## config.mk

```make
export PLATFORM = asap7
export DESIGN_NAME = vm_txn_controller
export DESIGN_NICKNAME = d
export VERILOG_FILES = /design/src/rtl/vm_pkg.sv /design/src/rtl/vm_change_engine.sv /design/src/rtl/vm_txn_controller.sv
export SDC_FILE = /design/constraint.sdc
export NUM_CORES = 1
export LEC_CHECK = 0
export BUFFER_PORTS_ARGS = -buffer_cell BUFx3_ASAP7_75t_R
export CAP_MARGIN = 40
export CELL_PAD_IN_SITES_DETAIL_PLACEMENT = 1
export CELL_PAD_IN_SITES_GLOBAL_PLACEMENT = 1
export CORE_ASPECT_RATIO = 0.9
export CORE_UTILIZATION = 45
export CORNER = TC
export DETAILED_ROUTE_END_ITERATION = 7
export HOLD_SLACK_MARGIN = 15.0
export PLACE_DENSITY = 0.85
export SETUP_SLACK_MARGIN = 20.0
export SLEW_MARGIN = 20
export SYNTH_ARGS = -nofsm -noshare
export SYNTH_HDL_FRONTEND = slang
export SYNTH_SLANG_ARGS = --single-unit
```

## constraint.sdc

```tcl
# times in ps, capacitances in fF
create_clock -name clk -period 625 [get_ports clk]
set_clock_uncertainty 10 [all_clocks]
set_input_delay 62.5 -clock clk [delete_from_list [all_inputs] [get_ports clk]]
set_output_delay 62.5 -clock clk [all_outputs]
set_load 2 [all_outputs]
```

## src/rtl/vm_pkg.sv

```systemverilog
// Shared definitions for the vending-machine transaction controller.
//   - Coin acceptor codes (COIN_*), hopper change codes (CHG_*)
//   - Controller state encoding (state_t)
//   - coin_units(): coin code -> value in 5 tk units
package vm_pkg;

    localparam logic [1:0] COIN_NONE = 2'b00;
    localparam logic [1:0] COIN_5    = 2'b01;
    localparam logic [1:0] COIN_10   = 2'b10;
    localparam logic [1:0] COIN_20   = 2'b11;

    localparam logic [1:0] CHG_5     = 2'b01;
    localparam logic [1:0] CHG_10    = 2'b10;

    typedef enum logic [1:0] {
        ST_IDLE     = 2'd0,
        ST_CREDIT   = 2'd1,
        ST_DISPENSE = 2'd2,
        ST_CHANGE   = 2'd3
    } state_t;

    function automatic logic [2:0] coin_units(input logic [1:0] code);
        case (code)
            COIN_5:  coin_units = 3'd1;
            COIN_10: coin_units = 3'd2;
            COIN_20: coin_units = 3'd4;
            default: coin_units = 3'd0;
        endcase
    endfunction

endpackage

```

## src/rtl/vm_change_engine.sv

```systemverilog
// Change payout engine: pays the current credit back one coin at a time.
// Ports:
//   clk, reset   clock, asynchronous active-high reset
//   start        1-cycle pulse on the edge that enters the change phase
//   credit       current credit (5 tk units), owned by the controller
//   chg_ack      hopper paid the requested coin (1-cycle pulse)
//   chg_req      change coin request, held until chg_ack
//   chg_coin     coin requested, stable while chg_req
//   dec          credit must drop by dec_units on this edge
//   dec_units    value of the coin just paid
//   done         last coin paid; credit reaches zero on this edge
module vm_change_engine
    import vm_pkg::*;
#(
    parameter int CREDIT_W = 5
) (
    input  logic                clk,
    input  logic                reset,
    input  logic                start,
    input  logic [CREDIT_W-1:0] credit,
    input  logic                chg_ack,
    output logic                chg_req,
    output logic [1:0]          chg_coin,
    output logic                dec,
    output logic [CREDIT_W-1:0] dec_units,
    output logic                done
);

    logic active;

    // An ack only counts while a request is outstanding.
    assign dec       = active && chg_req && chg_ack;
    assign dec_units = (chg_coin == CHG_10) ? CREDIT_W'(2) : CREDIT_W'(1);
    assign done      = dec && (credit == dec_units);

    always_ff @(posedge clk or posedge reset) begin
        if (reset) begin
            active   <= 1'b0;
            chg_req  <= 1'b0;
            chg_coin <= 2'b00;
        end else begin
            if (start) begin
                active <= 1'b1;
            end else if (done) begin
                active <= 1'b0;
            end
            // Request drops on the ack edge and is re-raised one edge later,
            // after the controller has applied the decrement to credit.
            if (dec) begin
                chg_req <= 1'b0;
            end else if (active && !chg_req && credit != '0) begin
                chg_req  <= 1'b1;
                chg_coin <= (credit >= CREDIT_W'(2)) ? CHG_10 : CHG_5;
            end
        end
    end

endmodule

```

## src/rtl/vm_txn_controller.sv

```systemverilog
// Transaction sequencer for a 4-product vending machine.
// Accumulates coin credit, validates selections, runs the dispenser
// handshake, then pays change through vm_change_engine.
// Handshakes: disp_req/chg_req are levels held until the matching 1-cycle
// ack; an ack with no request outstanding is ignored. All other outputs
// except busy/disp_req are 1-cycle registered pulses.
// Ports:
//   clk, reset               clock, asynchronous active-high reset
//   coin_valid, coin_code    coin acceptor input
//   coin_accept, coin_reject coin outcome pulses
//   sel_valid, sel_id        product select
//   cancel                   refund request
//   sel_ack, sel_nack        selection outcome pulses
//   disp_req, disp_id, disp_ack   dispenser handshake
//   chg_req, chg_coin, chg_ack    hopper handshake
//   credit                   current credit, 5 tk units
//   busy                     dispensing or paying change
module vm_txn_controller
    import vm_pkg::*;
#(
    parameter int CREDIT_W    = 5,
    parameter int MAX_CREDIT  = 12,
    parameter int PRICE0      = 2,
    parameter int PRICE1      = 3,
    parameter int PRICE2      = 4,
    parameter int PRICE3      = 6,
    parameter int TIMEOUT_CYC = 1000
) (
    input  logic                clk,
    input  logic                reset,
    input  logic                coin_valid,
    input  logic [1:0]          coin_code,
    output logic                coin_accept,
    output logic                coin_reject,
    input  logic                sel_valid,
    input  logic [1:0]          sel_id,
    input  logic                cancel,
    output logic                sel_ack,
    output logic                sel_nack,
    output logic                disp_req,
    output logic [1:0]          disp_id,
    input  logic                disp_ack,
    output logic                chg_req,
    output logic [1:0]          chg_coin,
    input  logic                chg_ack,
    output logic [CREDIT_W-1:0] credit,
    output logic                busy
);

    localparam int TIMER_W = $clog2(TIMEOUT_CYC);

    function automatic logic [CREDIT_W-1:0] price_of(input logic [1:0] id);
        case (id)
            2'd0:    price_of = CREDIT_W'(PRICE0);
            2'd1:    price_of = CREDIT_W'(PRICE1);
            2'd2:    price_of = CREDIT_W'(PRICE2);
            default: price_of = CREDIT_W'(PRICE3);
        endcase
    endfunction

    state_t              state, state_next;
    logic [CREDIT_W-1:0] credit_next;
    logic [TIMER_W-1:0]  timer, timer_next;
    logic [1:0]          disp_id_next;
    logic                accept_next, reject_next, ack_next, nack_next;
    logic                chg_start;
    logic                coin_live, coin_fits, activity, cancel_hit;
    logic [CREDIT_W:0]   coin_sum;
    logic                chg_dec, chg_done;
    logic [CREDIT_W-1:0] chg_units, disp_left;

    assign coin_live  = coin_valid && (coin_code != COIN_NONE);
    assign coin_sum   = {1'b0, credit} + (CREDIT_W + 1)'(coin_units(coin_code));
    assign coin_fits  = coin_sum <= (CREDIT_W + 1)'(MAX_CREDIT);
    assign cancel_hit = (state == ST_CREDIT) && cancel;
    // Anything that restarts the inactivity timer.
    assign activity   = (coin_live && coin_fits) || sel_valid;
    assign disp_left  = credit - price_of(disp_id);

    always_comb begin
        state_next   = state;
        credit_next  = credit;
        timer_next   = timer;
        disp_id_next = disp_id;
        accept_next  = 1'b0;
        reject_next  = 1'b0;
        ack_next     = 1'b0;
        nack_next    = 1'b0;
        chg_start    = 1'b0;
        case (state)
            ST_IDLE, ST_CREDIT: begin
                if (coin_live) begin
                    if (coin_fits) begin
                        credit_next = coin_sum[CREDIT_W-1:0];
                        accept_next = 1'b1;
                        state_next  = ST_CREDIT;
                    end else begin
                        reject_next = 1'b1;
                    end
                end
                // A coin or a cancel in the same cycle wins over a select.
                if (sel_valid) begin
                    if (coin_live || cancel_hit || credit < price_of(sel_id)) begin
                        nack_next = 1'b1;
                    end else begin
                        ack_next     = 1'b1;
                        disp_id_next = sel_id;
                        state_next   = ST_DISPENSE;
                    end
                end
                if (activity) begin
                    timer_next = '0;
                end else if (state == ST_CREDIT) begin
                    timer_next = timer + TIMER_W'(1);
                end
                // Cancel refunds credit_next, so a coin in the same cycle is included.
                if (cancel_hit || (state == ST_CREDIT && !activity &&
                                   timer == TIMER_W'(TIMEOUT_CYC - 1))) begin
                    state_next = ST_CHANGE;
                    chg_start  = 1'b1;
                    timer_next = '0;
                end
            end
            ST_DISPENSE: begin
                reject_next = coin_live;
                nack_next   = sel_valid;
                if (disp_ack) begin
                    credit_next = disp_left;
                    if (disp_left != '0) begin
                        state_next = ST_CHANGE;
                        chg_start  = 1'b1;
                    end else begin
                        state_next = ST_IDLE;
                    end
                end
            end
            default: begin
                reject_next = coin_live;
                nack_next   = sel_valid;
                if (chg_dec) begin
                    credit_next = credit - chg_units;
                end
                if (chg_done) begin
                    state_next = ST_IDLE;
                end
            end
        endcase
    end

    always_ff @(posedge clk or posedge reset) begin
        if (reset) begin
            state       <= ST_IDLE;
            credit      <= '0;
            timer       <= '0;
            disp_id     <= 2'b00;
            coin_accept <= 1'b0;
            coin_reject <= 1'b0;
            sel_ack     <= 1'b0;
            sel_nack    <= 1'b0;
        end else begin
            state       <= state_next;
            credit      <= credit_next;
            timer       <= timer_next;
            disp_id     <= disp_id_next;
            coin_accept <= accept_next;
            coin_reject <= reject_next;
            sel_ack     <= ack_next;
            sel_nack    <= nack_next;
        end
    end

    assign disp_req = (state == ST_DISPENSE);
    assign busy     = (state == ST_DISPENSE) || (state == ST_CHANGE);

    vm_change_engine #(
        .CREDIT_W(CREDIT_W)
    ) u_change (
        .clk      (clk),
        .reset    (reset),
        .start    (chg_start),
        .credit   (credit),
        .chg_ack  (chg_ack),
        .chg_req  (chg_req),
        .chg_coin (chg_coin),
        .dec      (chg_dec),
        .dec_units(chg_units),
        .done     (chg_done)
    );

endmodule

```

==> out/qor.txt, run 1 <==
Synth area leader - DFFASRHQNx1
DR vias/cell - 7.066
Startpoint types - register
RD Place Congestion - 0.5357
Beginning of the critical path - credit[1]
TritonCTS clock tree - done
Final #Nets - 302
Async SR Flop Fraction - 1.000
Clock slew seen by the registers of the worst setup and hold paths - 49 ps
Starting density of the core - 0.4579
Die Ht - 9.919 µm
GR Util All Layers - 0.08157
Period minus WS final - 410.8 ps
DP HPWL - 529.4 µm
DP Worst Slack - 218.2 ps
CTS Buf Count - 3
Mapped Cells - 239
Final Hold Vio Count - 0
Std-Cell Rows - 29
Post-route setup TNS - 0 ps
Share of cells above drive strength 1 - 0.3715
Crit path DAT - 443 ps
Max-cap violations - 0
Root Driver - BUFx2
Final setup violation count - 0
Max Buffers Root-to-Sink - 2
CP endpoint - state[0]
Worst Max-Slew Pin Slew - 167.8 ps
Netlist cell types - 41
WL/cell - 1.965 µm
Kind of end point of the critical path - register
Number of global-route vias before repair - 2220
DRT Wirelength - 680 µm
Commonest non-fill, non-tap cell in the layout - INVx1
Maximum VDD drop - 0.002498 V
First-pass GRT wire length - 1108 µm
Leak - 24.87 nW
Worst Path Required - 657 ps
1st-pass router iterations - 3
Die X-Extent - 10.80 µm
Critical path class - register to register
Crit-path max FO - 18
Crit Reg-Reg Startpoint - credit[1]
Mapped Area - 31.36 µm²
Pwr dens - 9833 mW/mm²
Via count - 2445
Filler cells - 500
Synth area leaders - DFFASRHQNx1, OA21x2, AOI21x1
Gr ovfl total - 0
Commonest cells after routing, fill and taps aside - INVx1, DFFASRHQNx1, TIEHIx1
Status - completed
CTS resizes - 0
H-tree Lvls - 1
Max-slew violation count - 0
Number of port buffers - 26
R2R cell count - 8
End of the worst register-to-register path - state[0]
Tcrit/Tclk final - 0.6573
Min-delay worst type - input pin to register
N_diodes - 0
Register bit total from synthesis - 27
Setup WS post-layout - 214.2 ps
R2R Setup Slk - 214 ps
IO Pins - 27
F_max - 2434 MHz
Max-Slew Margin vs Limit - 0.4756
RSZ-0062 raised after global routing - false
CORE AREA - 68.50 µm²
Largest net degree at the start of global routing - 28
Mean area per synthesized cell - 0.1312 µm²
Setup Buffers After CTS - 0
Antenna Nets Post-Route - 0
Initial drt markers - 58
Clock sink count - 27
Sequential fraction of the synthesis area - 0.3264
Area growth from synthesis to layout - 14.97%
DR DRC count - 0
Die area - 107.1 µm²
Ys flop type - DFFASRHQNx1
Top cell type's share of synthesized area - 0.3264
Warnings, synthesis - 1
Skew-Pair Late Insertion Delay - 53 ps
-- report_power, final --
part           switching [W]  internal (W)  leakage, nW
combinational       0.000111      0.000120         20.2
sequential         0.0000371     0.0000645         4.41
clock              0.0000157    0.00000657        0.273
total               0.000164      0.000191         24.9
-- what timing repair did --
| action | CTS | global route |
|---|---|---|
| setup endpoints to repair | 0 | 0 |
| hold endpoints to repair | 1 | 7 |
| hold buffers | 1 | 1 |
-- per-layer routing --
| layer | GRT usage | up-vias | wire, µm |
|---|---|---|---|
| M7 | 0 | - | 0 |
| M4 | 0.01477 | 18 | 47 |
| M2 | 0.2088 | 1382 | 291 |
| M3 | 0.1568 | 131 | 329 |
| M1 | - | 914 | - |
| M5 | 0.01731 | 0 | 12 |
| M6 | 0 | 0 | 0 |
-- Yosys cell counts (all sizes together), types with 2 or more instances --
cell	n
AND4	5
AO32	3
AOI221	2
AO221	2
FA	2
INV	33
OR2	8
DFFASRHQN	27
AO211	3
OAI21	4
OR3	13
AND2	8
NOR2	7
NOR3	3
OA21	26
AOI21	11
OR4	6
OA211	11
AO22	3
NAND2	13
AND3	9
BUF	11
XNOR2	5
AO21	15
-- cell type report --
class	count	area (µm²)	share of cell area
tap	58	1.691	0.04691
tie	27	1.181	0.03275
timing repair buffer	30	2.712	0.07521
clock buffer	4	0.2916	0.008087
sequential	27	10.24	0.2839
inverter	33	1.531	0.04246
multi-input combinational	167	18.41	0.5107
-- cells by family (layout without fill, tap and decap cells) --
family,Yosys count,count (layout),synth area share
AND/OR/NAND/NOR,73,73,0.2204
flip-flops,27,27,0.3264
XOR/XNOR,5,5,0.02557
other,1,27,0.001395
AO/OA/AOI/OAI,86,86,0.3240
adder cells (fa/ha/maj),3,3,0.01720
buffers and inverters,44,67,0.08508
-- worst min path at each step --
stage / startpoint / to / slack [ps] / cells after the start
final: coin_code[1] / coin_reject / 20 / 3
after global routing: coin_code[1] / coin_reject / 19 / 3
after CTS: coin_code[1] / coin_reject / 19 / 3
after detailed placement: u_change.chg_coin[1] / u_change.chg_coin[1] / 56 / 1
after global placement: timer[8] / timer[8] / 55 / 1
after floorplan: u_change.chg_coin[1] / u_change.chg_coin[1] / 50 / 1
-- registers in the layout, indices dropped and copies added, names as in the netlist --
signal / cells
sel_ack: 1
u_change.chg_req: 1
state: 2
credit: 5
u_change.chg_coin: 2
disp_id: 2
timer: 10
sel_nack: 1
coin_reject: 1
u_change.active: 1
coin_accept: 1
-- stage by stage --
| stage | hold WS (ps) | instance area (µm²) | cells | total power [W] | util |
|---|---|---|---|---|---|
| after floorplan | 50.33 | 32.50 | 265 | 0.0003005 | - |
| after global placement | 54.96 | 35.33 | 338 | 0.0003290 | 0.5158 |
| after detailed placement | 56.31 | 35.33 | 338 | 0.0003325 | 0.5158 |
| after CTS | 18.95 | 35.69 | 343 | 0.0003539 | 0.5211 |
| after global routing | 18.95 | 36.06 | 346 | 0.0003693 | 0.5264 |
| final | 20.50 | 36.06 | 346 | 0.0003545 | 0.5264 |
-- worst max-delay path, cell delays in order, from the launching register on --
cell	delay, ps
DFFASRHQNx1	130
FAx1	55
FAx1	70
INVx1	16
OR3x1	19
AO31x2	25
AO22x1	28
OA21x2	24
OA22x2	22
No activity file was read; power rests on OpenSTA's default activity.
==> inputs of run 2 (changes only) <==
--- a/config.mk
+++ b/config.mk
@@ -5,16 +5,17 @@
 export SDC_FILE = /design/constraint.sdc
 export NUM_CORES = 1
 export LEC_CHECK = 0
+export ABC_AREA = 1
 export BUFFER_PORTS_ARGS = -buffer_cell BUFx3_ASAP7_75t_R
 export CAP_MARGIN = 40
 export CELL_PAD_IN_SITES_DETAIL_PLACEMENT = 1
 export CELL_PAD_IN_SITES_GLOBAL_PLACEMENT = 1
 export CORE_ASPECT_RATIO = 0.9
-export CORE_UTILIZATION = 45
+export CORE_UTILIZATION = 42
 export CORNER = TC
 export DETAILED_ROUTE_END_ITERATION = 7
 export HOLD_SLACK_MARGIN = 15.0
-export PLACE_DENSITY = 0.85
+export PLACE_DENSITY = 0.84
 export SETUP_SLACK_MARGIN = 20.0
 export SLEW_MARGIN = 20
 export SYNTH_ARGS = -nofsm -noshare
==> constraint.sdc (replaced) <==
# times in ps, capacitances in fF
create_clock -name clk -period 340 [get_ports clk]
set_clock_uncertainty 10 [all_clocks]
set_input_delay 34 -clock clk [delete_from_list [all_inputs] [get_ports clk]]
set_output_delay 34 -clock clk [all_outputs]
set_load 2 [all_outputs]
==> run 2 against run 1 <==
Effect of this change:
- the run now ends with setup timing unresolved
- final area is 14% higher
- critical path depth increased by 3
- first-iteration DRC count is 14% lower
- worst hold slack lost 3.9 ps
- clock power is 99% higher
- fmax increased by 8.6%
- critical endpoint is now state[1]
- wire length rose by 6.9%
- power up 110%
==> out/qor.txt, run 2 <==
Crit-path max FO - 3 (-15)
XOR/XNOR share of the synthesized area - 0.08138 (+0.05581)
1st-pass router iterations - 4 (+1)
Pwr dens - 18380 mW/mm² (+87%)
Sequential fraction of the synthesis area - 0.3228 (-0.003601)
Leak - 30.98 nW (+25%)
RSZ-0062 raised after global routing - true
IO Pins - 27 (unchanged)
Clock sink count - 27 (unchanged)
R2R Setup Slk - -38 ps (-253 ps)
DR DRC count - 0 (unchanged)
Setup WS post-layout - -38.33 ps (-252.5 ps)
Max-slew violation count - 0 (unchanged)
Die area - 114.3 µm² (+6.7%)
Compound-Gate Fraction of Synth Area - 0.1949 (-0.1291)
Skew-Pair Late Insertion Delay - 55 ps (+2 ps)
DRT Wirelength - 727 µm (+6.9%)
Gr ovfl total - 0 (unchanged)
TritonCTS clock tree - done
Std-Cell Rows - 30 (+3.4%)
Starting density of the core - 0.4290 (-0.02886)
F_max - 2643 MHz (+8.6%)
Largest Register - timer
Max Buffers Root-to-Sink - 2 (unchanged)
CTS Buf Count - 3 (unchanged)
Mean area per synthesized cell - 0.1253 µm² (-4.5%)
Max-Slew Margin vs Limit - 0.2541 (-0.2214)
Largest family of logic cells by synthesized area - simple AND/OR/NAND/NOR gates
Critical path class - register to register
Clock slew seen by the registers of the worst setup and hold paths - 54 ps (+5 ps)
Top cell type's share of synthesized area - 0.3228 (-0.003601)
Root Driver - BUFx2
Startpoint types - register
Post-route insts no fill - 410 (+18%)
Synth area leaders - DFFASRHQNx1, NAND2x1, XOR2x2
Post-route cell area - 41.13 µm² (+14%)
End of the worst register-to-register path - state[1]
N_diodes - 0 (unchanged)
Worst Path Required - 366 ps (-292 ps)
Crit Reg-Reg Startpoint - disp_id[1]
Final #Nets - 364 (+21%)
Placed insts - 383 (+13%)
Period minus WS final - 378.3 ps (-32.48 ps)
RD Place Congestion - 0.5581 (+4.2%)
Beginning of the critical path - disp_id[1]
Synth area leader - DFFASRHQNx1
Async SR Flop Fraction - 1.000 (unchanged)
GR Util All Layers - 0.07872 (-0.002844)
H-tree Lvls - 1 (unchanged)
Initial drt markers - 50 (-14%)
Adder-cell share of the synthesized area - 0.01287 (-0.004328)
Register bit total from synthesis - 27 (unchanged)
Simple-Gate Fraction of Synth Area - 0.2910 (+0.07067)
Final Hold Vio Count - 0 (unchanged)
Max-cap violations - 0 (unchanged)
Post-DP Area - 38.52 µm² (+9.0%)
WL/cell - 1.773 µm (-9.8%)
Violated checks - setup timing
Die X-Extent - 11.16 µm (+3.3%)
Ys flop type - DFFASRHQNx1
DP HPWL - 548.7 µm (+3.6%)
Kind of end point of the critical path - register
Via count - 2520 (+3.1%)
Crit path DAT - 404 ps (-39 ps)
Area growth from synthesis to layout - 29.70%
Min-delay worst type - input pin to register
Hold path startpoint - sel_valid
Post-synth top cells - INVx1, NAND2x1, DFFASRHQNx1
Biggest regs - timer: 10 flops, credit: 5 flops
CORE AREA - 73.92 µm² (+7.9%)
Number of global-route vias before repair - 2426 (+9.3%)
Mapped Area - 31.71 µm² (+1.1%)
Commonest cells after routing, fill and taps aside - BUFx3, INVx1, NAND2x1
Status - finished, violations left
Max reg flops - 10 (unchanged)
Netlist cell types - 33 (-20%)
First-pass GRT wire length - 1150 µm (+3.8%)
Top-count cell post-synth - INVx1
Share of cells above drive strength 1 - 0.3571 (-0.01438)
Die Ht - 10.24 µm (+3.3%)
Antenna Nets Post-Route - 0 (unchanged)
Final setup violation count - 16 (+16)
Commonest non-fill, non-tap cell in the layout - BUFx3
CP endpoint - state[1]
Worst Max-Slew Pin Slew - 238.7 ps (+70.85 ps)
Tcrit/Tclk final - 1.113 (+0.4554)
Warnings, synthesis - 1 (unchanged)
DR vias/cell - 6.146 (-13%)
Maximum VDD drop - 0.005464 V (+120%)
Largest net degree at the start of global routing - 28 (unchanged)
Mapped Cells - 253 (+5.9%)
R2R cell count - 11 (+3)
Number of port buffers - 26 (unchanged)
==> run 2: cell count changes after synthesis, moves of 9 or more <==
| cell | change |
|---|---|
| INVx1 | +14 |
| XOR2x2 | +15 |
| NAND2x1 | +24 |
| OAI21x1 | +12 |
| OA211x2 | -9 |
| OA21x2 | -21 |
| NOR2x1 | +15 |
==> run 2: repair_timing <==
| action | 4_1_cts | 5_1_grt |
|---|---|---|
| hold endpoints to repair | 10 | 1 |
| pin swaps | 9 | 9 |
| hold buffers | 13 | 1 |
| gates resized for setup | 4 | 4 |
| endpoints found under the setup margin | 18 | 20 |
| setup buffers | 6 | 2 |
| cloned | 1 | 0 |
==> run 2: layer usage <==
| layer | vias up | wire length, µm | global-route usage |
|---|---|---|---|
| M2 | 1412 | 279 | 0.1832 |
| M7 | - | 0 | 0 |
| M5 | 0 | 16 | 0.008391 |
| M3 | 127 | 372 | 0.1710 |
| M4 | 19 | 59 | 0.01493 |
| M1 | 962 | - | - |
| M6 | 0 | 0 | 0 |
==> run 2: report_power, final <==
part	switching, W	internal, W	leakage, nW
combinational	0.000298	0.000267	26.2
clock	0.0000329	0.0000115	0.358
sequential	0.0000309	0.000116	4.40
==> run 2: worst max-delay path, cell delays in order, from the launching register on <==
cell and delay, ps:
DFFASRHQNx1 87, NAND2x2 21, NOR2x1 17, FAx1 33
FAx1 54, INVx1 16, AND3x1 26, INVx1 11
OA211x2 37, INVx2 12, AOI21x1 15, NAND3x1 19
==> run 2: stage by stage <==
stage                     utilization  hold WS (ps)  total power, W  setup WS, ps  TNS [ps]
final                          0.5564         16.56       0.0007558        -38.33    -290.7
after CTS                      0.5505         16.10       0.0007391        -22.73    -198.0
after detailed placement       0.5211         48.26       0.0006717        -26.53    -216.7
after global routing           0.5564         15.22       0.0007835        -43.94    -470.8
after global placement         0.5211         48.02       0.0006628        -24.04    -160.2
after floorplan                     -         27.20       0.0005508        -29.87    -187.0
==> run 2: cell families after synthesis <==
family	after synthesis
AOI/OAI and AO/OA	56
buffers and inverters	53
DFF	27
other	1
xor gates and xnor gates	16
adders and majority gates	2
and+or+nand+nor	98
==> run 2: final cells by class <==
class	instances	area, µm²
Clock inverter	1	0.1166
Tap cell	60	1.750
Clock buffer	3	0.2187
Fill cell	558	32.79
Timing Repair Buffer	73	6.474
Sequential cell	27	10.24
Tie cell	27	1.181
Multi-Input combinational cell	172	18.85
Inverter	47	2.304
==> run 2: worst min-delay path by stage <==
| stage | slack [ps] | to | depth (start not counted) |
|---|---|---|---|
| 2_1_floorplan | 27 | u_change.active | 2 |
| 3_3_place_gp | 48 | u_change.active | 3 |
| 3_5_place_dp | 48 | u_change.active | 3 |
| 4_1_cts | 16 | coin_accept | 3 |
| 5_1_grt | 15 | coin_accept | 4 |
| 6_report | 17 | sel_ack | 4 |
